Note: the PDK is modified. The flow below ran on ASAP7 with modified .lib files, in which the cells' delays, pin capacitances and power were randomly rescaled. The results are therefore not those of the original ASAP7. The other PDK files (.lef, .gds, wire RC) are unchanged.

File: src/rtl/lcd_adapter_pkg.sv
// ============================================================================
// Module   : lcd_adapter_pkg
// Purpose  : Shared constants and fill-counter states for the LCD 8<->24 bit
//            stream adapters.
// Revision : 1.0 - initial release
// ============================================================================
`default_nettype none

package lcd_adapter_pkg;

  localparam int SYMBOL_W = 8;
  localparam int SYMBOLS  = 3;
  localparam int OUT_W    = SYMBOL_W * SYMBOLS;
  localparam int EMPTY_W  = 2;

  typedef enum logic [1:0] {
    FILL0 = 2'd0,
    FILL1 = 2'd1,
    FILL2 = 2'd2
  } fill_state_t;

endpackage

`default_nettype wire

File: src/rtl/lcd_8_to_24_bits_out_reg.sv
// ============================================================================
// Module   : lcd_8_to_24_bits_out_reg
// Purpose  : Source-side holding register for the 8->24 packer. Optional
//            out_empty field present when LCD_PACKER_EMPTY_EN is defined.
// Revision : 1.0 - initial release
// ============================================================================
`default_nettype none

module lcd_8_to_24_bits_out_reg
  import lcd_adapter_pkg::*;
(
  input  logic               clk,
  input  logic               reset_n,
  input  logic               load,
  input  logic [OUT_W-1:0]   load_data,
  input  logic               load_sop,
  input  logic               load_eop,
`ifdef LCD_PACKER_EMPTY_EN
  input  logic [EMPTY_W-1:0] load_empty,
  output logic [EMPTY_W-1:0] out_empty,
`endif
  input  logic               out_ready,
  output logic [OUT_W-1:0]   out_data,
  output logic               out_valid,
  output logic               out_startofpacket,
  output logic               out_endofpacket,
  output logic               free
);

  logic               r_valid;
  logic [OUT_W-1:0]   r_data;
  logic               r_sop;
  logic               r_eop;

  // The register can take a new beat whenever the current one leaves this cycle.
  assign free = ~r_valid | out_ready;

  always_ff @(posedge clk or negedge reset_n) begin
    if (!reset_n) begin
      r_valid <= 1'b0;
      r_data  <= '0;
      r_sop   <= 1'b0;
      r_eop   <= 1'b0;
    end else if (load) begin
      r_valid <= 1'b1;
      r_data  <= load_data;
      r_sop   <= load_sop;
      r_eop   <= load_eop;
    end else if (out_ready) begin
      r_valid <= 1'b0;
    end
  end

`ifdef LCD_PACKER_EMPTY_EN
  logic [EMPTY_W-1:0] r_empty;

  always_ff @(posedge clk or negedge reset_n) begin
    if (!reset_n) begin
      r_empty <= '0;
    end else if (load) begin
      r_empty <= load_empty;
    end
  end

  assign out_empty = r_empty;
`endif

  assign out_valid         = r_valid;
  assign out_data          = r_data;
  assign out_startofpacket = r_sop;
  assign out_endofpacket   = r_eop;

endmodule

`default_nettype wire

File: src/rtl/lcd_8_to_24_bits_packer.sv
// ============================================================================
// Module   : lcd_8_to_24_bits_packer
// Purpose  : Avalon-ST adapter packing 8-bit symbols into 24-bit beats, first
//            symbol in the MSBs. Define LCD_PACKER_EMPTY_EN for out_empty.
// Revision : 1.0 - initial release
// ============================================================================
`default_nettype none

module lcd_8_to_24_bits_packer
  import lcd_adapter_pkg::*;
(
  input  logic                clk,
  input  logic                reset_n,
  input  logic [SYMBOL_W-1:0] in_data,
  input  logic                in_valid,
  output logic                in_ready,
  input  logic                in_startofpacket,
  input  logic                in_endofpacket,
  output logic [OUT_W-1:0]    out_data,
  output logic                out_valid,
  input  logic                out_ready,
  output logic                out_startofpacket,
  output logic                out_endofpacket,
`ifdef LCD_PACKER_EMPTY_EN
  output logic [EMPTY_W-1:0]  out_empty,
`endif
  output logic                drop_pulse
);

  fill_state_t                 r_cnt;
  fill_state_t                 w_cnt_nxt;
  fill_state_t                 w_pos;
  // Only the two leading symbols ever wait here; the third completes the beat.
  logic [OUT_W-SYMBOL_W-1:0]   r_acc;
  logic                        r_sop_flag;
  logic                        r_drop;
  logic                        r_rst_done;
  logic                        w_free;
  logic                        w_accept;
  logic                        w_restart;
  logic                        w_complete;
  logic [OUT_W-1:0]            w_beat;
  logic                        w_beat_sop;

  assign in_ready   = r_rst_done & w_free;
  assign w_accept   = in_valid & in_ready;
  assign w_restart  = in_startofpacket & (r_cnt != FILL0);
  assign w_pos      = w_restart ? FILL0 : r_cnt;
  assign w_complete = w_accept & ((w_pos == FILL2) | in_endofpacket);

  always_ff @(posedge clk or negedge reset_n) begin
    if (!reset_n) begin
      r_cnt <= FILL0;
    end else begin
      r_cnt <= w_cnt_nxt;
    end
  end

  always_comb begin
    w_cnt_nxt  = r_cnt;
    w_beat     = '0;
    w_beat_sop = r_sop_flag;
    case (w_pos)
      FILL0: begin
        w_beat     = {in_data, {(2*SYMBOL_W){1'b0}}};
        w_beat_sop = in_startofpacket;
      end
      FILL1:   w_beat = {r_acc[2*SYMBOL_W-1:SYMBOL_W], in_data, {SYMBOL_W{1'b0}}};
      default: w_beat = {r_acc, in_data};
    endcase
    if (w_accept) begin
      if (w_complete) begin
        w_cnt_nxt = FILL0;
      end else if (w_pos == FILL0) begin
        w_cnt_nxt = FILL1;
      end else begin
        w_cnt_nxt = FILL2;
      end
    end
  end

  always_ff @(posedge clk or negedge reset_n) begin
    if (!reset_n) begin
      r_acc      <= '0;
      r_sop_flag <= 1'b0;
      r_drop     <= 1'b0;
      r_rst_done <= 1'b0;
    end else begin
      r_rst_done <= 1'b1;
      r_drop     <= w_accept & w_restart;
      if (w_accept) begin
        r_acc <= w_beat[OUT_W-1:SYMBOL_W];
        if (w_pos == FILL0) begin
          r_sop_flag <= in_startofpacket;
        end
      end
    end
  end

  assign drop_pulse = r_drop;

`ifdef LCD_PACKER_EMPTY_EN
  logic [EMPTY_W-1:0] w_empty;

  always_comb begin
    w_empty = '0;
    case (w_pos)
      FILL0:   w_empty = EMPTY_W'(2);
      FILL1:   w_empty = EMPTY_W'(1);
      default: w_empty = '0;
    endcase
  end
`endif

  lcd_8_to_24_bits_out_reg u_out_reg (
    .clk               (clk),
    .reset_n           (reset_n),
    .load              (w_complete),
    .load_data         (w_beat),
    .load_sop          (w_beat_sop),
    .load_eop          (in_endofpacket),
`ifdef LCD_PACKER_EMPTY_EN
    .load_empty        (w_empty),
    .out_empty         (out_empty),
`endif
    .out_ready         (out_ready),
    .out_data          (out_data),
    .out_valid         (out_valid),
    .out_startofpacket (out_startofpacket),
    .out_endofpacket   (out_endofpacket),
    .free              (w_free)
  );

endmodule

`default_nettype wire
File: config.mk
export PLATFORM = asap7
export DESIGN_NAME = lcd_8_to_24_bits_packer
export DESIGN_NICKNAME = d
export VERILOG_FILES = /design/src/rtl/lcd_adapter_pkg.sv /design/src/rtl/lcd_8_to_24_bits_out_reg.sv /design/src/rtl/lcd_8_to_24_bits_packer.sv
export SDC_FILE = /design/constraint.sdc
export NUM_CORES = 1
export LEC_CHECK = 0
export ABC_AREA = 0
export BUFFER_PORTS_ARGS = -buffer_cell BUFx2_ASAP7_75t_R
export CAP_MARGIN = 20
export CORE_AREA = 2.5 2.5 12.9 13.1
export CORNER = TC
export CTS_BUF_LIST = BUFx4_ASAP7_75t_R
export DETAILED_ROUTE_END_ITERATION = 12
export DIE_AREA = 0 0 15.4 15.6
export PLACE_DENSITY = 0.59
export SLEW_MARGIN = 20
export SYNTH_ARGS = -nofsm -noshare
export SYNTH_HDL_FRONTEND = slang
export SYNTH_SLANG_ARGS = --single-unit
export TC_NLDM_LIB_FILES = /design/modified/asap7sc7p5t_AO_RVT_TT_nldm_211120.lib /design/modified/asap7sc7p5t_INVBUF_RVT_TT_nldm_220122.lib /design/modified/asap7sc7p5t_OA_RVT_TT_nldm_211120.lib /design/modified/asap7sc7p5t_SIMPLE_RVT_TT_nldm_211120.lib /design/modified/asap7sc7p5t_SEQ_RVT_TT_nldm_220123.lib
File: constraint.sdc
# times in ps, capacitances in fF
create_clock -name clk -period 300 [get_ports clk]
set_clock_uncertainty 10 [all_clocks]
set_input_delay 30 -clock clk [delete_from_list [all_inputs] [get_ports clk]]
set_output_delay 30 -clock clk [all_outputs]
set_load 0.5 [all_outputs]
File: asap7_excerpts/config.mk
# Excerpt of asap7/config.mk
# The design's config.mk overrides what is set with ?=.
export DONT_USE_CELLS          = *x1p*_ASAP7* *xp*_ASAP7*
export DONT_USE_CELLS          += SDF* ICG*
export IO_PLACER_H             ?= M4
export IO_PLACER_V             ?= M5
export PLACE_DENSITY ?= 0.60
export MIN_ROUTING_LAYER       ?= M2
export MIN_CLK_ROUTING_LAYER   ?= M4
export MAX_ROUTING_LAYER       ?= M7
File: asap7_excerpts/tech.lef
# Excerpt of asap7/lef/asap7_tech_1x_201209.lef
LAYER M1
  TYPE ROUTING ;
  DIRECTION VERTICAL ;
  PITCH 0.036 ;
  WIDTH 0.018 ;
END M1
LAYER M2
  TYPE ROUTING ;
  DIRECTION HORIZONTAL ;
  WIDTH 0.018 ;
  PITCH 0.045 0.036 ;
END M2
LAYER M3
  TYPE ROUTING ;
  DIRECTION VERTICAL ;
  PITCH 0.036 ;
  WIDTH 0.018 ;
END M3
LAYER M4
  TYPE ROUTING ;
  DIRECTION HORIZONTAL ;
  PITCH 0.048 ;
  WIDTH 0.024 ;
END M4
LAYER M5
  TYPE ROUTING ;
  DIRECTION VERTICAL ;
  PITCH 0.048 ;
  WIDTH 0.024 ;
END M5
LAYER M6
  TYPE ROUTING ;
  DIRECTION HORIZONTAL ;
  PITCH 0.064 ;
  WIDTH 0.032 ;
END M6
LAYER M7
  TYPE ROUTING ;
  DIRECTION VERTICAL ;
  PITCH 0.064 ;
  WIDTH 0.032 ;
  TYPE ROUTING ;
  DIRECTION VERTICAL ;
END M7
# Excerpt of asap7/lef/asap7sc7p5t_28_R_1x_220121a.lef
SITE asap7sc7p5t
  CLASS CORE ;
  SIZE 0.054 BY 0.270 ;
END asap7sc7p5t
File: asap7_excerpts/setRC.tcl
# Excerpt of asap7/setRC.tcl
# Resistance in kohm and capacitance in fF, per um of wire. Final timing uses extracted values instead.
set_layer_rc -layer M2 -resistance 4.62311E-02 -capacitance 1.84542E-01
set_layer_rc -layer M3 -resistance 3.63251E-02 -capacitance 1.53955E-01
set_layer_rc -layer M4 -resistance 2.03083E-02 -capacitance 1.89434E-01
set_layer_rc -layer M5 -resistance 1.93005E-02 -capacitance 1.71593E-01
set_layer_rc -layer M6 -resistance 1.18619E-02 -capacitance 1.76146E-01
set_layer_rc -layer M7 -resistance 1.25311E-02 -capacitance 1.47030E-01
set_wire_rc -signal -resistance 3.23151E-02 -capacitance 1.73323E-01
set_wire_rc -clock -resistance 5.13971E-02 -capacitance 1.44549E-01
File: asap7_excerpts/modified/cells.lib
/* Modified .lib (not the original ASAP7 values) */
/* Excerpt of the modified library that the flow read. Cells: for some kinds of gate, the type with
   the most total area after synthesis of run 1. It also covers part of the worst setup path after
   layout of run 1. Delay tables are given for some arcs of that path, cut to the rows and columns
   near its slews and loads. The other tables are samples, cut to their first index points. All
   files have the units and conditions of the first. Everything else is left out. */
/* /design/modified/asap7sc7p5t_AO_RVT_TT_nldm_211120.lib (modified) */
library (asap7sc7p5t_AO_RVT_TT_nldm_211120) {
  delay_model : table_lookup;
  capacitive_load_unit (1,ff);
  leakage_power_unit : "1pW";
  time_unit : "1ps";
  voltage_unit : "1V";
  input_threshold_pct_fall : 50;
  input_threshold_pct_rise : 50;
  nom_voltage : 0.7;
  output_threshold_pct_fall : 50;
  output_threshold_pct_rise : 50;
  slew_lower_threshold_pct_fall : 10;
  slew_lower_threshold_pct_rise : 10;
  slew_upper_threshold_pct_fall : 90;
  slew_upper_threshold_pct_rise : 90;
  lu_table_template (delay_template_7x7_x1) {
    variable_1 : input_net_transition;
    variable_2 : total_output_net_capacitance;
  }
  power_lut_template (power_template_7x7_x1) {
    variable_1 : input_transition_time;
    variable_2 : total_output_net_capacitance;
  }
  cell (AO21x1_ASAP7_75t_R) {
    area : 0.08748;
    leakage_power () {
      value : 300.906;
    }
    pin (Y) {
      direction : output;
      function : "(A1 * A2) + (B)";
      internal_power () {
        related_pin : "B";
        when : "(!A1 * !A2)";
        rise_power (power_template_7x7_x1) {
          index_1 ("5, 10, 20");
          index_2 ("0.72, 1.44, 2.88");
          values ( \
            "0.123308, 0.128254, 0.132303", \
            "0.118233, 0.122899, 0.127097", \
            "0.11326, 0.117193, 0.12249" \
          );
        }
      }
    }
    pin (A1) {
      direction : input;
      capacitance : 0.417019;
    }
    pin (A2) {
      direction : input;
      capacitance : 0.427515;
    }
    pin (B) {
      direction : input;
      capacitance : 0.428053;
    }
  }
  cell (AO21x2_ASAP7_75t_R) {
    area : 0.10206;
    pin (Y) {
      direction : output;
      function : "(A1 * A2) + (B)";
      timing () {
        related_pin : "A1";
        timing_sense : positive_unate;
        timing_type : combinational;
        cell_fall (delay_template_7x7_x1) {
          index_1 ("5, 10, 20, 40");
          index_2 ("2.88, 5.76");
          values ( \
            "35.5599, 42.9041", \
            "37.3352, 44.6958", \
            "41.5425, 48.9079", \
            "49.4848, 56.8526" \
          );
        }
      }
    }
    pin (A1) {
      direction : input;
      capacitance : 0.417254;
    }
    pin (A2) {
      direction : input;
      capacitance : 0.42885;
    }
    pin (B) {
      direction : input;
      capacitance : 0.429335;
    }
  }
}
/* /design/modified/asap7sc7p5t_INVBUF_RVT_TT_nldm_220122.lib (modified) */
library (asap7sc7p5t_INVBUF_RVT_TT_nldm_211120) {
  lu_table_template (delay_template_7x7_x1) {
    variable_1 : input_net_transition;
    variable_2 : total_output_net_capacitance;
  }
  cell (BUFx2_ASAP7_75t_R) {
    area : 0.0729;
    leakage_power () {
      value : 184.175;
    }
    pin (Y) {
      direction : output;
      function : "A";
    }
    pin (A) {
      direction : input;
      capacitance : 0.427423;
    }
  }
  cell (BUFx6f_ASAP7_75t_R) {
    area : 0.1458;
    pin (Y) {
      direction : output;
      function : "A";
      timing () {
        related_pin : "A";
        timing_sense : positive_unate;
        timing_type : combinational;
        cell_fall (delay_template_7x7_x1) {
          index_1 ("20, 40");
          index_2 ("5.76, 11.52, 23.04");
          values ( \
            "20.8962, 24.2496, 30.2175", \
            "26.346, 29.8159, 35.8327" \
          );
        }
      }
    }
    pin (A) {
      direction : input;
      capacitance : 0.962296;
    }
  }
  cell (INVx1_ASAP7_75t_R) {
    area : 0.04374;
    leakage_power () {
      value : 82.3657;
    }
    pin (Y) {
      direction : output;
      function : "!A";
      timing () {
        related_pin : "A";
        timing_sense : negative_unate;
        timing_type : combinational;
        cell_rise (delay_template_7x7_x1) {
          index_1 ("5, 10, 20");
          index_2 ("0.72, 1.44");
          values ( \
            "10.637, 15.1555", \
            "13.397, 17.8885", \
            "17.8535, 23.5136" \
          );
        }
      }
    }
    pin (A) {
      direction : input;
      capacitance : 0.539337;
    }
  }
}
/* /design/modified/asap7sc7p5t_OA_RVT_TT_nldm_211120.lib (modified) */
library (asap7sc7p5t_OA_RVT_TT_nldm_211120) {
  lu_table_template (delay_template_7x7_x1) {
    variable_1 : input_net_transition;
    variable_2 : total_output_net_capacitance;
  }
  cell (OAI21x1_ASAP7_75t_R) {
    area : 0.11664;
    leakage_power () {
      value : 247.95;
    }
    pin (Y) {
      direction : output;
      function : "(!A1 * !A2) + (!B)";
      timing () {
        related_pin : "A1";
        timing_sense : negative_unate;
        timing_type : combinational;
        cell_rise (delay_template_7x7_x1) {
          index_1 ("5, 10");
          index_2 ("0.72, 1.44");
          values ( \
            "11.8813, 15.1586", \
            "13.6259, 16.936" \
          );
        }
      }
    }
    pin (A1) {
      direction : input;
      capacitance : 0.990036;
    }
    pin (A2) {
      direction : input;
      capacitance : 0.847722;
    }
    pin (B) {
      direction : input;
      capacitance : 1.11311;
    }
  }
}
/* /design/modified/asap7sc7p5t_SIMPLE_RVT_TT_nldm_211120.lib (modified) */
library (asap7sc7p5t_SIMPLE_RVT_TT_nldm_211120) {
  lu_table_template (delay_template_7x7_x1) {
    variable_1 : input_net_transition;
    variable_2 : total_output_net_capacitance;
  }
  power_lut_template (power_template_7x7_x1) {
    variable_1 : input_transition_time;
    variable_2 : total_output_net_capacitance;
  }
  cell (AND4x1_ASAP7_75t_R) {
    area : 0.10206;
    leakage_power () {
      value : 147.404;
    }
    pin (Y) {
      direction : output;
      function : "(A * B * C * D)";
      timing () {
        related_pin : "A";
        timing_sense : positive_unate;
        timing_type : combinational;
        cell_rise (delay_template_7x7_x1) {
          index_1 ("5, 10");
          index_2 ("0.72, 1.44");
          values ( \
            "38.3035, 44.303", \
            "39.9452, 45.996" \
          );
        }
      }
      internal_power () {
        related_pin : "D";
        rise_power (power_template_7x7_x1) {
          index_1 ("5, 10, 20");
          index_2 ("0.72, 1.44");
          values ( \
            "0.115719, 0.119816", \
            "0.112063, 0.116046", \
            "0.107179, 0.110984" \
          );
        }
      }
    }
    pin (A) {
      direction : input;
      capacitance : 0.683813;
    }
    pin (B) {
      direction : input;
      capacitance : 0.635399;
    }
    pin (C) {
      direction : input;
      capacitance : 0.6317;
    }
    pin (D) {
      direction : input;
      capacitance : 0.652946;
    }
  }
  cell (NAND2x1_ASAP7_75t_R) {
    area : 0.08748;
    leakage_power () {
      value : 214.403;
    }
    pin (Y) {
      direction : output;
      function : "(!A) + (!B)";
    }
    pin (A) {
      direction : input;
      capacitance : 1.109;
    }
    pin (B) {
      direction : input;
      capacitance : 1.10917;
    }
  }
  cell (NAND2x2_ASAP7_75t_R) {
    area : 0.1458;
    pin (Y) {
      direction : output;
      function : "(!A) + (!B)";
      timing () {
        related_pin : "B";
        timing_sense : negative_unate;
        timing_type : combinational;
        cell_rise (delay_template_7x7_x1) {
          index_1 ("5, 10, 20");
          index_2 ("2.88, 5.76");
          values ( \
            "10.241, 15.4716", \
            "11.7442, 16.9157", \
            "14.889, 20.0652" \
          );
        }
      }
    }
    pin (A) {
      direction : input;
      capacitance : 2.1527;
    }
    pin (B) {
      direction : input;
      capacitance : 2.28426;
    }
  }
  cell (NOR2x1_ASAP7_75t_R) {
    area : 0.08748;
    leakage_power () {
      value : 116.529;
    }
    pin (Y) {
      direction : output;
      function : "(!A * !B)";
    }
    pin (A) {
      direction : input;
      capacitance : 1.09148;
    }
    pin (B) {
      direction : input;
      capacitance : 1.10873;
    }
  }
  cell (NOR2x2_ASAP7_75t_R) {
    area : 0.1458;
    pin (Y) {
      direction : output;
      function : "(!A * !B)";
      timing () {
        related_pin : "A";
        timing_sense : negative_unate;
        timing_type : combinational;
        cell_fall (delay_template_7x7_x1) {
          index_1 ("10, 20");
          index_2 ("1.44, 2.88");
          values ( \
            "9.61188, 11.8734", \
            "12.4996, 15.1119" \
          );
        }
      }
    }
    pin (A) {
      direction : input;
      capacitance : 2.10456;
    }
    pin (B) {
      direction : input;
      capacitance : 2.2354;
    }
  }
  cell (OR2x2_ASAP7_75t_R) {
    area : 0.08748;
    leakage_power () {
      value : 375.465;
    }
    pin (Y) {
      direction : output;
      function : "(A) + (B)";
      timing () {
        related_pin : "A";
        timing_sense : positive_unate;
        timing_type : combinational;
        cell_rise (delay_template_7x7_x1) {
          index_1 ("5, 10");
          index_2 ("1.44, 2.88");
          values ( \
            "24.2971, 28.7275", \
            "26.6139, 31.0652" \
          );
        }
      }
    }
    pin (A) {
      direction : input;
      capacitance : 0.506717;
    }
    pin (B) {
      direction : input;
      capacitance : 0.520764;
    }
  }
  cell (TIEHIx1_ASAP7_75t_R) {
    area : 0.04374;
    leakage_power () {
      value : 1.2451;
    }
    pin (H) {
      direction : output;
      function : "1";
    }
  }
}
/* /design/modified/asap7sc7p5t_SEQ_RVT_TT_nldm_220123.lib (modified) */
library (asap7sc7p5t_SEQ_RVT_TT_nldm_220123) {
  lu_table_template (delay_template_7x7) {
    variable_1 : input_net_transition;
    variable_2 : total_output_net_capacitance;
  }
  power_lut_template (passive_power_template_7x1) {
    variable_1 : input_transition_time;
  }
  cell (DFFASRHQNx1_ASAP7_75t_R) {
    area : 0.37908;
    leakage_power () {
      value : 467.459;
    }
    pin (QN) {
      direction : output;
      function : "IQN";
      timing () {
        related_pin : "CLK";
        timing_sense : non_unate;
        timing_type : rising_edge;
        cell_rise (delay_template_7x7) {
          index_1 ("20, 40");
          index_2 ("0.72, 1.44, 2.88");
          values ( \
            "81.7308, 89.274, 101.636", \
            "89.8205, 97.3407, 109.719" \
          );
        }
      }
    }
    pin (CLK) {
      direction : input;
      capacitance : 0.36569;
      internal_power () {
        when : "(!D * !RESETN * !SETN * !QN)";
        rise_power (passive_power_template_7x1) {
          index_1 ("5, 10");
          values ( \
            "0.328427, 0.324853" \
          );
        }
      }
    }
    pin (D) {
      direction : input;
      capacitance : 0.443726;
    }
    pin (RESETN) {
      direction : input;
      capacitance : 0.584434;
    }
    pin (SETN) {
      direction : input;
      capacitance : 0.852766;
    }
    ff (IQN,IQNN) {
      clear : "!SETN";
      clocked_on : "CLK";
      next_state : "!D";
      preset : "!RESETN";
    }
  }
}
(results with the modified .lib)
Word level (Yosys, flattened, before mapping)
Index checks and enable logic that the tools add are counted.
Widths: inputs -> output; s select.
Operators by class
  bitwise logic cells: 8
  reduce and logical (&&, ||, !) cells: 3
  mux-type cells: 7
  equal/unequal tests: 2
Operator list (count)
  $pmux 24 s2: 1
  $mux 2: 3
  $and 1x1->1: 5
  $reduce_bool 2->1: 2
  $mux 1: 3
  $eq 2x1->1 const B: 1
  $eq 2x2->1 const B: 1
  $logic_not 2->1: 1
  $or 1x1->1: 2
  $not 1->1: 1
Storage, ports and cells
  output and inout bits: 29
  input bits: 14
  flip-flop bits (word level): 48

Logic depth before layout (Yosys ltp)
Gate-level depths: netlist of run 1.
  word-level depth: 7
  mapped depth: 8
  gate-level depth less buffers: 4

Hierarchy
A second synthesis of run 1 with hierarchy kept.
Second synthesis, totals
  cells, all modules: 305
  area, all modules: 40.460 sq um
By module, submodules not included
  lcd_8_to_24_bits_packer: instances 1, area an instance 20.412 sq um, cells an instance 163, sequential area each 7.961 sq um
  lcd_8_to_24_bits_out_reg: instances 1, area an instance 20.048 sq um, cells an instance 142, sequential area each 10.235 sq um

Worst setup path after synthesis of run 1
OpenSTA, ideal clock, no wires.
  path type: reg2reg
  from: register r_cnt[1]
  to: register r_cnt[1]
  path buffers: 4
  cell stages (with the launch flop): 9
  arrival: 247.3 ps
  required time: 251.7 ps
  library setup time: 38.3 ps
  setup slack: 4.5 ps
  cells stage by stage: DFFASRHQNx1 BUFx6f NOR2x2 AO21x1 BUFx6f BUFx12f BUFx12f OR3x1 OAI21x1
On the way
  word-level cells in the longest chain between the ends: 7
Ends and longest elaborated chain
  from (decl): line lcd_8_to_24_bits_packer.sv:30  | fill_state_t r_cnt;
  from (signal assigned): line lcd_8_to_24_bits_packer.sv:55  | r_cnt <= w_cnt_nxt;
  $reduce_bool 2->1: line lcd_8_to_24_bits_packer.sv:47  | assign w_restart = in_startofpacket & (r_cnt != FILL0);
  $and 1x1->1: line lcd_8_to_24_bits_packer.sv:47
  $mux 2 (*): line lcd_8_to_24_bits_packer.sv:48  | assign w_pos = w_restart ? FILL0 : r_cnt;
  $eq 2x2->1: line lcd_8_to_24_bits_packer.sv:49  | assign w_complete = w_accept & ((w_pos == FILL2) | in_endofpacket);
  $or 1x1->1: line lcd_8_to_24_bits_packer.sv:49
  $and 1x1->1: line lcd_8_to_24_bits_packer.sv:49
  $mux 2 (*): line lcd_8_to_24_bits_packer.sv:72  | if (w_complete) begin
Every way passes the cells marked *; elsewhere a longest branch is shown, timed or not.
A chain may end at the register's enable or synchronous reset.

Worst setup path after layout of run 1
  from: register r_cnt[1]
  to: register u_out_reg.r_eop (netlist: u_out_reg.out_endofpacket)
On the way
  word-level cells in the longest chain between the ends: 6
Ends and longest elaborated chain
  $reduce_bool 2->1: line lcd_8_to_24_bits_packer.sv:47
  $and 1x1->1: line lcd_8_to_24_bits_packer.sv:47
  $mux 2 (*): line lcd_8_to_24_bits_packer.sv:48
  $eq 2x2->1 (*): line lcd_8_to_24_bits_packer.sv:49
  $or 1x1->1 (*): line lcd_8_to_24_bits_packer.sv:49
  $and 1x1->1 (*): line lcd_8_to_24_bits_packer.sv:49
  to (signal assigned): line lcd_8_to_24_bits_out_reg.sv:48  | r_eop <= load_eop;
  to (decl): line lcd_8_to_24_bits_out_reg.sv:33  | logic r_eop;
Marked as above.

Use of the excerpt's cells after synthesis of run 1
Instances and area
  DFFASRHQNx1: count 48, total area 18.196 sq um
  AO21x1: count 28, total area 2.449 sq um
  AND4x1: count 17, total area 1.735 sq um
  INVx1: count 39, total area 1.706 sq um
  NAND2x1: count 17, total area 1.487 sq um
  OR2x2: count 16, total area 1.400 sq um
  BUFx2: count 16, total area 1.166 sq um
  OAI21x1: count 9, total area 1.050 sq um
  BUFx6f: count 2, total area 0.292 sq um
  NOR2x1: count 3, total area 0.262 sq um
  NAND2x2: count 1, total area 0.146 sq um
  NOR2x2: count 1, total area 0.146 sq um
  TIEHIx1: count 1, total area 0.044 sq um
  other types (12): count 61, total area 6.780 sq um
  all cells: count 259, total area 36.858 sq um

Worst setup path after layout of run 1, arc by arc
Extracted parasitics: loads include the wires, and delays are computed at the effective capacitance, not at the whole load.
Start of the path
  path type: reg2reg
  launch clock arrival: 48.8 ps
Arc by arc
  DFFASRHQNx1: arc CLK -> QN, edges rise -> rise, wire delay to the input 0.0 ps, slew at the input 20.7 ps, load 2.03 fF, cell delay 94.6 ps, arrival at the output 143.4 ps
  BUFx3: arc A -> Y, edges rise -> rise, wire delay to the input 0.1 ps, slew at the input 46.4 ps, load 3.10 fF, cell delay 26.2 ps, arrival at the output 169.6 ps
  NOR2x2: arc A -> Y, edges rise -> fall, wire delay to the input 0.4 ps, slew at the input 13.1 ps, load 1.02 fF, cell delay 9.8 ps, arrival at the output 179.8 ps
  AO21x2: arc A1 -> Y, edges fall -> fall, wire delay to the input 0.1 ps, slew at the input 13.5 ps, load 3.05 fF, cell delay 39.2 ps, arrival at the output 219.1 ps
  BUFx6f: arc A -> Y, edges fall -> fall, wire delay to the input 0.1 ps, slew at the input 21.7 ps, load 8.62 fF, cell delay 22.5 ps, arrival at the output 241.6 ps
  NAND2x2: arc B -> Y, edges fall -> rise, wire delay to the input 1.0 ps, slew at the input 14.4 ps, load 3.65 fF, cell delay 14.4 ps, arrival at the output 257.0 ps
  AO32x1: arc B1 -> Y, edges rise -> rise, wire delay to the input 0.2 ps, slew at the input 26.6 ps, load 0.71 fF, cell delay 37.5 ps, arrival at the output 294.6 ps
  BUFx2: arc A -> Y, edges rise -> rise, wire delay to the input 0.1 ps, slew at the input 17.7 ps, load 0.54 fF, cell delay 17.2 ps, arrival at the output 312.0 ps
At the end point
  arrival: 312.0 ps
  required time: 318.9 ps
  setup slack: 6.9 ps

(results with the modified .lib)
==> results by group, run 1 <==
Layout
  • Area of the multi-input gates: approximately 14 um^2
  • Diode count: 0
  • Final-stage net count: 376
  • Fin util: 0.429
  • Share of layout cells above drive strength 1: 0.328
  • Synth-to-Final Area Change: 23.3%
  • Storage element area: between 15 and 20 um^2
  • Final cell count without fillers: 439
  • Layout fillers: 574

Route
  • DRC viols: 0
  • Via count: ~2500
  • Wire length on M2: approximately 300 um
  • Wire length on M3: 383 um
  • Via density: between 5 and 6
  • Initial DRC count: 42
  • M4 wire length: a little over 70 um
  • Routed Antenna Nets: 0
  • WL final: around 800 um
  • Wire per inst: 1.78 um
  • First-pass DRT Iterations: 2

Logic synthesis
  • Synthesis warning total: 1
  • Async SR Flop Fraction: 1.00
  • Post-synth top cells: 48 x DFFASRHQNx1, 39 x INVx1, 28 x AO21x1
  • Leading area contributor after synthesis: DFFASRHQNx1
  • Synthesized area per cell: approximately 0.14 um^2
  • Cells after Synth: 259
  • Sequential area share after synthesis: 0.494
  • Most common cell in the netlist: DFFASRHQNx1
  • Top-area cell type share of the netlist area: 0.494
  • Synth unique cells: 25
  • Largest cells by area after synthesis: DFFASRHQNx1 49%, AO21x1 6.6%, AOI21x1 6.0%, AND4x1 4.7%, INVx1 4.6%
  • Main synth FF type: DFFASRHQNx1
  • Seq cells post-synth: 48
  • Synth Cell Area: between 30 and 40 um^2

Timing
  • Final hold slack: roughly 1.3 ps
  • Final setup vio count: 0
  • Post-layout min period: roughly 290 ps
  • Worst-Margin Slew: 153 ps
  • Max Slew Vio Count: 0
  • Final period utilization: 0.977
  • Relative slew slack: 0.523
  • Final hold violations: 0
  • Fmax: 3410 MHz

Worst setup path
  • Reg2reg start: r_cnt[1]
  • WP data required: about 320 ps
  • CP arrival: about 310 ps
  • Worst R2R Setup Slack: 7 ps
  • Worst R2R End: u_out_reg.out_endofpacket
  • Crit Path Max Fanout: 8
  • Crit path kind: flip-flop to flip-flop
  • Crit. End Element: flip-flop
  • Startpoint Class: flip-flop
  • Setup crit end: u_out_reg.out_endofpacket
  • Worst Setup SP: r_cnt[1]
  • Reg2reg path depth: 7

Flow run
  • Max_cap viols: 0

Outcome
  • Outcome: completed

Floorplan
  • Die Y: 15.6 um
  • IO Pins: between 40 and 50
  • Initial Utilization: 0.348
  • Die width: about 15 um
  • Core Box Area: roughly 110 um^2
  • DIE AREA: 240 um^2
  • Cell Rows: 38

GRT
  • Vias in the first global route: roughly 2400
  • GRT Total Usage: 0.0388
  • Largest net degree at the start of global routing: 49
  • GRT overflow: 0
  • First-pass GRT wire length: ~1.2 mm

Clocking
  • CTS tree: done
  • CTS Sinks: 48
  • Root buf cell: BUFx4
  • Clk pin slew, worst setup/hold paths: between 20 and 25 ps
  • H-Tree Level Count: 2
  • Inserted Clock Buffers: 5
  • Clock tree buffer depth: 2
  • Clk Latency, worst-skew pair: approximately 50 ps

Power
  • Final Total Pwr: 563 uW
  • Maximum vdd drop: 3160 uV
  • LEAKAGE: ~0.055 uW
  • Power density cells: about 12000 nW/um^2

Placement
  • Input/output buffers: between 40 and 50
  • Placed insts: between 400 and 500
  • Placer Congestion: ~0.52
  • HPWL after DPL: 578 um

Min path
  • Hold Path Class: input port to async pin
[stage by stage]
stage | cell area [um^2] | setup WS (ps) | TNS, ps
3_3_place_gp | 43.4 | 5.51 | 0
4_1_cts | 45.2 | 2.83 | 0
6_report | 45.4 | 6.95 | 0
5_1_grt | 45.4 | -1.68 | -1.68
2_1_floorplan | 39.0 | 4.45 | 0
3_5_place_dp | 43.4 | -1.57 | -1.57
[final cells by class]
cell class | count | area share
timing repair buffer | 76 | 0.141
sequential | 48 | 0.401
clock buffer | 6 | 0.0135
inverter | 39 | 0.0375
tie | 49 | 0.0472
clock inverter | 2 | 0.00289
tap | 76 | 0.0488
multi-input combinational | 143 | 0.308
[state kept, by name, indices dropped and copies added, names as in the netlist]
signal / count
r_acc: 16
r_sop_flag: 1
drop_pulse: 1
u_out_reg.out_endofpacket: 1
u_out_reg.out_valid: 1
u_out_reg.out_data: 24
r_cnt: 2
u_out_reg.out_startofpacket: 1
r_rst_done: 1
[how the worst min path moves through the flow]
stage,startpoint,slack (ps),to,cells past startpoint
6_report,reset_n,1,u_out_reg.out_data[23],3
5_1_grt,reset_n,1,u_out_reg.out_data[23],3
4_1_cts,in_startofpacket,3,drop_pulse,2
3_5_place_dp,reset_n,36,u_out_reg.out_data[23],1
3_3_place_gp,reset_n,36,u_out_reg.out_data[23],1
2_1_floorplan,reset_n,-11,drop_pulse,0
[per-layer routing]
layer,vias up,share of wire,track usage
M3,103,0.49,0.0778
M6,0,0,0
M1,983,-,-
M5,0,0.033,0.0124
M7,-,0,0
M4,23,0.092,0.0184
M2,1428,0.38,0.0806
[repair_timing]
action | 4_1_cts | 5_1_grt
pin swaps | 0 | 11
endpoints found under the hold margin | 58 | 0
hold buffers | 13 | 0
setup buffers | 0 | 1
gates cloned | 0 | 1
setup endpoints to repair | 3 | 15
resized for setup | 1 | 4
[power breakdown]
| group | internal (uW) | switching (uW) |
|---|---|---|
| Sequential | 255 | 22.0 |
| Combinational | 109 | 72.2 |
| Clock | 53.5 | 51.7 |
| Total | 417 | 146 |
[worst max-delay path: stages (launching register included)]
cell	delay, ps
DFFASRHQNx1	95
BUFx3	26
NOR2x2	10
AO21x2	39
BUFx6f	22
NAND2x2	14
AO32x1	37
BUFx2	17
[cell families after synthesis]
| family | count (synthesis) | synth area share |
|---|---|---|
| other cells | 1 | 0.00119 |
| simple gates | 76 | 0.193 |
| flops | 48 | 0.494 |
| buf+inv | 67 | 0.125 |
| compound gates | 67 | 0.187 |
[cells in the final DEF (no fill, tap or decap), drive strengths merged]
cell type / instances
OA21: 9
AND3: 1
NOR3: 1
AND4: 17
OR2: 16
DFFASRHQN: 48
AO32: 1
INV: 41
OAI21: 9
AOI21: 19
NAND2: 18
OR4: 1
OAI22: 1
OR3: 10
AND2: 8
NOR2: 4
BUF: 82
TIEHI: 49
AO21: 28
Note: power is estimated with default switching activity, not from simulation.
==> run 2: changes to the inputs <==
--- a/config.mk
+++ b/config.mk
@@ -14,6 +14,7 @@
 export DETAILED_ROUTE_END_ITERATION = 12
 export DIE_AREA = 0 0 15.4 15.6
 export PLACE_DENSITY = 0.59
+export REMOVE_ABC_BUFFERS = 1
 export SLEW_MARGIN = 20
 export SYNTH_ARGS = -nofsm -noshare
 export SYNTH_HDL_FRONTEND = slang
(results with the modified .lib)
==> results by group, run 2 (synthesis gave the netlist of run 1 again) <==
GRT
  • Vias in the first global route: 2317
  • GRT overflow: 0
  • First-pass GRT wire length: about 1.2 mm
  • Largest net degree at the start of global routing: 49
  • GRT Total Usage: 0.0376

Flow run
  • Max_cap viols: 0

Worst setup path
  • Crit-path slowest cell: DFFASRHQNx1
  • Crit path depth: 6
  • CP top delay family: flip-flops
  • CP cell instances: BUFx6f, NOR2x2, AO21x1, BUFx6f, AND4x1, AO21x1
  • Crit path largest cell delay: 94 ps
  • WP data required: around 320 ps
  • Crit. End Element: flip-flop
  • Reg2reg path depth: 6
  • Crit Path Max Fanout: 14
  • Crit path kind: flip-flop to flip-flop
  • CP arrival: 307 ps
  • WP buf/inv: 2
  • Startpoint Class: flip-flop

Timing
  • Final hold violations: 1
  • Final setup vio count: 0
  • Setup tns final: 0 ps
  • Relative slew slack: 0.488
  • Post-layout min period: just under 300 ps
  • Fmax: about 3400 MHz
  • Worst-Margin Slew: roughly 160 ps
  • Final hold slack: -1.31 ps
  • Final worst setup slack: around 9.4 ps
  • Max Slew Vio Count: 0
  • Final period utilization: 0.969
  • RSZ-0062 raised after global routing: no

Floorplan
  • Core Box Area: 106 um^2
  • DIE AREA: between 200 and 250 um^2
  • IO Pins: 43
  • Die width: 15.4 um
  • Cell Rows: 38
  • Die Y: 15.6 um
  • Initial Utilization: 0.348

Clocking
  • Inserted Clock Buffers: 5
  • Root buf cell: BUFx4
  • CTS tree: done
  • CTS Sinks: 48
  • Clock tree buffer depth: 2
  • H-Tree Level Count: 2
  • Clk Latency, worst-skew pair: ~50 ps
  • Clk pin slew, worst setup/hold paths: 22 ps

Min path
  • Hold Path Class: input port to async pin

Layout
  • Most common cell after layout, fill and taps aside: BUFx2
  • Final-stage net count: slightly below 400
  • Design area: approximately 46 um^2
  • Share of layout cells above drive strength 1: 0.348
  • Diode count: 0
  • Synth-to-Final Area Change: 25.8%
  • Commonest cells after routing, fill and taps aside: 55 x BUFx2, 49 x TIEHIx1, 48 x DFFASRHQNx1, 39 x INVx1, 28 x AO21x1
  • Max FFs per register: 24

Route
  • Via count: around 2600
  • First-pass DRT Iterations: 3
  • Initial DRC count: 49
  • DRC viols: 0
  • Wire per inst: between 1.5 and 2 um
  • WL final: 759 um
  • Via density: between 5 and 6
  • Routed Antenna Nets: 0

Outcome
  • Outcome: finished with violations
  • Failing checks: hold timing

Placement
  • Placer Congestion: between 0.5 and 0.6
  • Place WS: -0.624 ps
  • HPWL after DPL: 549 um
  • Cell Area, Placed: 43.4 um^2
  • Input/output buffers: 42

Power
  • Power density cells: around 12000 nW/um^2
  • Maximum vdd drop: 3060 uV
  • LEAKAGE: 0.0565 uW
[run 2: changes by cell type in the layout (fill, tap and decap cells not counted)]
cell	before	now
BUFx2	56	55
AO21x2	1	0
AO21x1	27	28
BUFx3	10	22
INVx3	0	3
INVx1	40	39
BUFx4	6	5
INVx4	1	0
[run 2: per-stage QoR]
step | util | cells | power, uW
floorplan | - | 279 | 386
detailed placement | 0.410 | 415 | 459
global placement | 0.410 | 415 | 458
finish | 0.438 | 450 | 568
CTS | 0.426 | 436 | 562
global route | 0.438 | 450 | 591
[run 2: cell type report]
cell class	count	area, um^2
tie cells	49	2.14
clock buffers	5	0.510
clock inverters	3	0.219
well taps	76	2.22
multi-input cells	143	14.0
flip-flops and latches	48	18.2
inverters	39	1.71
repair buffers	87	7.39
fillers	560	59.4
[run 2: repair_timing]
| item | CTS | global route |
|---|---|---|
| hold buffers | 13 | 0 |
| endpoints found under the setup margin | 0 | 16 |
| hold endpoints to repair | 58 | 0 |
| resized for setup | 0 | 1 |
| setup buffers | 0 | 14 |
[run 2: path summary, 6_finish.rpt]
check / start / slack, ps / endpoint
min in group clk: out_ready / 5 / u_out_reg.out_valid
worst max-delay path: r_cnt[1] / 9 / u_out_reg.out_data[7]
worst min register to register: r_sop_flag / 68 / r_sop_flag
worst min-delay path: reset_n / -1 / u_out_reg.out_data[11]
worst max register to register: r_cnt[1] / 9 / u_out_reg.out_data[7]
max in group asynchronous: reset_n / 237 / u_out_reg.out_data[13]
[run 2: per-layer routing]
layer	track usage	vias to the layer above	wire length [um]	share of wire
M1	-	1005	-	-
M2	0.0898	1429	317	0.42
M3	0.0707	112	366	0.48
M4	0.0155	23	60	0.079
M5	0.00708	0	15	0.020
M6	0	0	0	0
M7	0	-	0	0
[run 2: tightest hold or removal path: stages]
cell and delay [ps]:
BUFx2 11, BUFx2 13, BUFx2 65
[run 2: power by group]
group	total, uW	internal, uW	leakage [uW]	switching [uW]
Sequential	276	255	0.0135	21.5
Clock	101	46.9	0.00118	53.9
Combinational	191	117	0.0419	73.5
Total	568	419	0.0565	149
==> run 3: changes to the inputs <==
--- a/config.mk
+++ b/config.mk
@@ -13,7 +13,7 @@
 export CTS_BUF_LIST = BUFx4_ASAP7_75t_R
 export DETAILED_ROUTE_END_ITERATION = 12
 export DIE_AREA = 0 0 15.4 15.6
-export PLACE_DENSITY = 0.59
+export PLACE_DENSITY = 0.57
 export REMOVE_ABC_BUFFERS = 1
 export SLEW_MARGIN = 20
 export SYNTH_ARGS = -nofsm -noshare
==> constraint.sdc (replaced) <==
# times in ps, capacitances in fF
create_clock -name clk -period 350 [get_ports clk]
set_clock_uncertainty 10 [all_clocks]
set_input_delay 35 -clock clk [delete_from_list [all_inputs] [get_ports clk]]
set_output_delay 35 -clock clk [all_outputs]
set_load 0.5 [all_outputs]
(results with the modified .lib)
==> results by group, run 3 (synthesis gave the netlist of run 1 again) <==
Outcome
  • Outcome: completed

Placement
  • Input/output buffers: 42
  • Cell Area, Placed: about 42 um^2
  • Place WS: ~17 ps
  • HPWL after DPL: around 550 um
  • Placer Congestion: 0.520

Timing
  • Setup tns final: 0 ps
  • Final period utilization: 0.953
  • Worst-Margin Slew: between 150 and 200 ps
  • Max Slew Vio Count: 0
  • Final hold violations: 0
  • Relative slew slack: 0.529
  • Final setup vio count: 0
  • Post-layout min period: 333 ps
  • RSZ-0062 raised after global routing: no
  • Fmax: roughly 3000 MHz
  • Final worst setup slack: 16.5 ps

Power
  • Power density cells: between 10000 and 15000 nW/um^2
  • LEAKAGE: approximately 0.052 uW
  • Maximum vdd drop: approximately 2800 uV
  • Final Total Pwr: 472 uW

Layout
  • Most common cell after layout, fill and taps aside: BUFx2
  • Max FFs per register: 24
  • Diode count: 0
  • Commonest cells after routing, fill and taps aside: 58 x BUFx2, 49 x TIEHIx1, 48 x DFFASRHQNx1, 39 x INVx1, 28 x AO21x1
  • Design area: between 40 and 50 um^2
  • Fin util: 0.419
  • Share of layout cells above drive strength 1: 0.315
  • Final-stage net count: ~370
  • Synth-to-Final Area Change: 20.2%
  • Layout fillers: between 500 and 600

Worst setup path
  • Crit path kind: flip-flop to flip-flop
  • CP arrival: ~350 ps
  • CP top delay family: flip-flops
  • Crit-path most repeated cell: AO21x1
  • Worst Setup SP: r_cnt[1]
  • WP buf/inv: 1
  • Reg2reg start: r_cnt[1]
  • Crit-path slowest cell: DFFASRHQNx1
  • Crit path depth: 5
  • CP cell instances: NOR2x2, AO21x1, BUFx3, AND4x1, AO21x1
  • Crit Path Max Fanout: 17
  • Crit path largest cell delay: about 110 ps
  • Startpoint Class: flip-flop
  • WP data required: 366 ps
  • Reg2reg path depth: 5
  • Crit. End Element: flip-flop

Clocking
  • Clk pin slew, worst setup/hold paths: between 20 and 25 ps
  • Inserted Clock Buffers: 5
  • Root buf cell: BUFx4
  • Clock tree buffer depth: 2
  • CTS tree: done
  • Number of setup buffers added after CTS: 0
  • Clk Latency, worst-skew pair: slightly below 50 ps
  • H-Tree Level Count: 2
  • CTS Sinks: 48

Route
  • Wire per inst: ~1.8 um
  • First-pass DRT Iterations: 3
  • Initial DRC count: 32
  • Routed Antenna Nets: 0
  • WL final: ~770 um
  • Via density: 5.62
  • Via count: about 2400
  • DRC viols: 0

GRT
  • GRT Total Usage: 0.0392
  • First-pass GRT wire length: 1.24 mm
  • Vias in the first global route: 2338
  • GRT overflow: 0
  • Largest net degree at the start of global routing: 43

Flow run
  • Max_cap viols: 0

Floorplan
  • DIE AREA: ~240 um^2
  • Initial Utilization: 0.348
  • Die Y: 15.6 um
  • Cell Rows: 38
  • Core Box Area: roughly 110 um^2
  • IO Pins: between 40 and 50
  • Die width: 15.4 um

Min path
  • Hold Path Class: input port to async pin
[run 3: cell types whose count changed in the layout (fill, tap and decap cells not counted)]
cell	previous run	this run
BUFx3	22	9
BUFx6f	10	2
BUFx2	55	58
INVx3	3	1
BUFx4	5	6
INVx2	0	1
[run 3: through the flow]
stage,std cells,hold slack (ps)
after floorplan,279,-5.69
after global placement,408,42.5
after detailed placement,408,42.4
after CTS,432,5.78
after global routing,432,5.98
final,432,6.07
[run 3: worst register-to-register path, stage by stage (launching register included)]
cell and delay [ps]:
DFFASRHQNx1 107, NOR2x2 33, AO21x1 49, BUFx3 37
AND4x1 52, AO21x1 23
[run 3: repair_timing]
action                    4_1_cts  5_1_grt
hold endpoints to repair       58        0
gates resized for setup         0        0
hold buffers                   16        0
[run 3: report_power, final]
group	switching (uW)	internal, uW	leakage (uW)	total, uW
clock	44.5	45.8	0.00117	90.3
sequential	19.0	218	0.0135	237
combinational	60.3	84.3	0.0370	145
total	124	348	0.0516	472
[run 3: path summary, 6_finish.rpt]
path / endpoint / slack, ps
max: u_out_reg.out_data[6] / 17
min: u_out_reg.out_data[23] / 6
max reg2reg: u_out_reg.out_data[6] / 17
min reg2reg: u_out_reg.out_data[19] / 69
max in group asynchronous: r_acc[9] / 258
min in group clk: drop_pulse / 9
[run 3: layer usage]
metal,global-route usage,wire (um),vias to the layer above
M4,0.0165,55,29
M3,0.0765,366,94
M6,0,0,0
M1,-,-,969
M7,0,0,-
M5,0.0114,27,0
M2,0.0863,321,1334
[run 3: cell type report]
cell class                 count  area (um^2)  share of cell area
sequential                    48         18.2               0.411
tap                           76         2.22              0.0500
clock inverter                 2        0.131             0.00296
multi-input combinational    143         14.0               0.316
tie                           49         2.14              0.0484
clock buffer                   6        0.612              0.0138
timing repair buffer          69         5.31               0.120
inverter                      39         1.71              0.0385
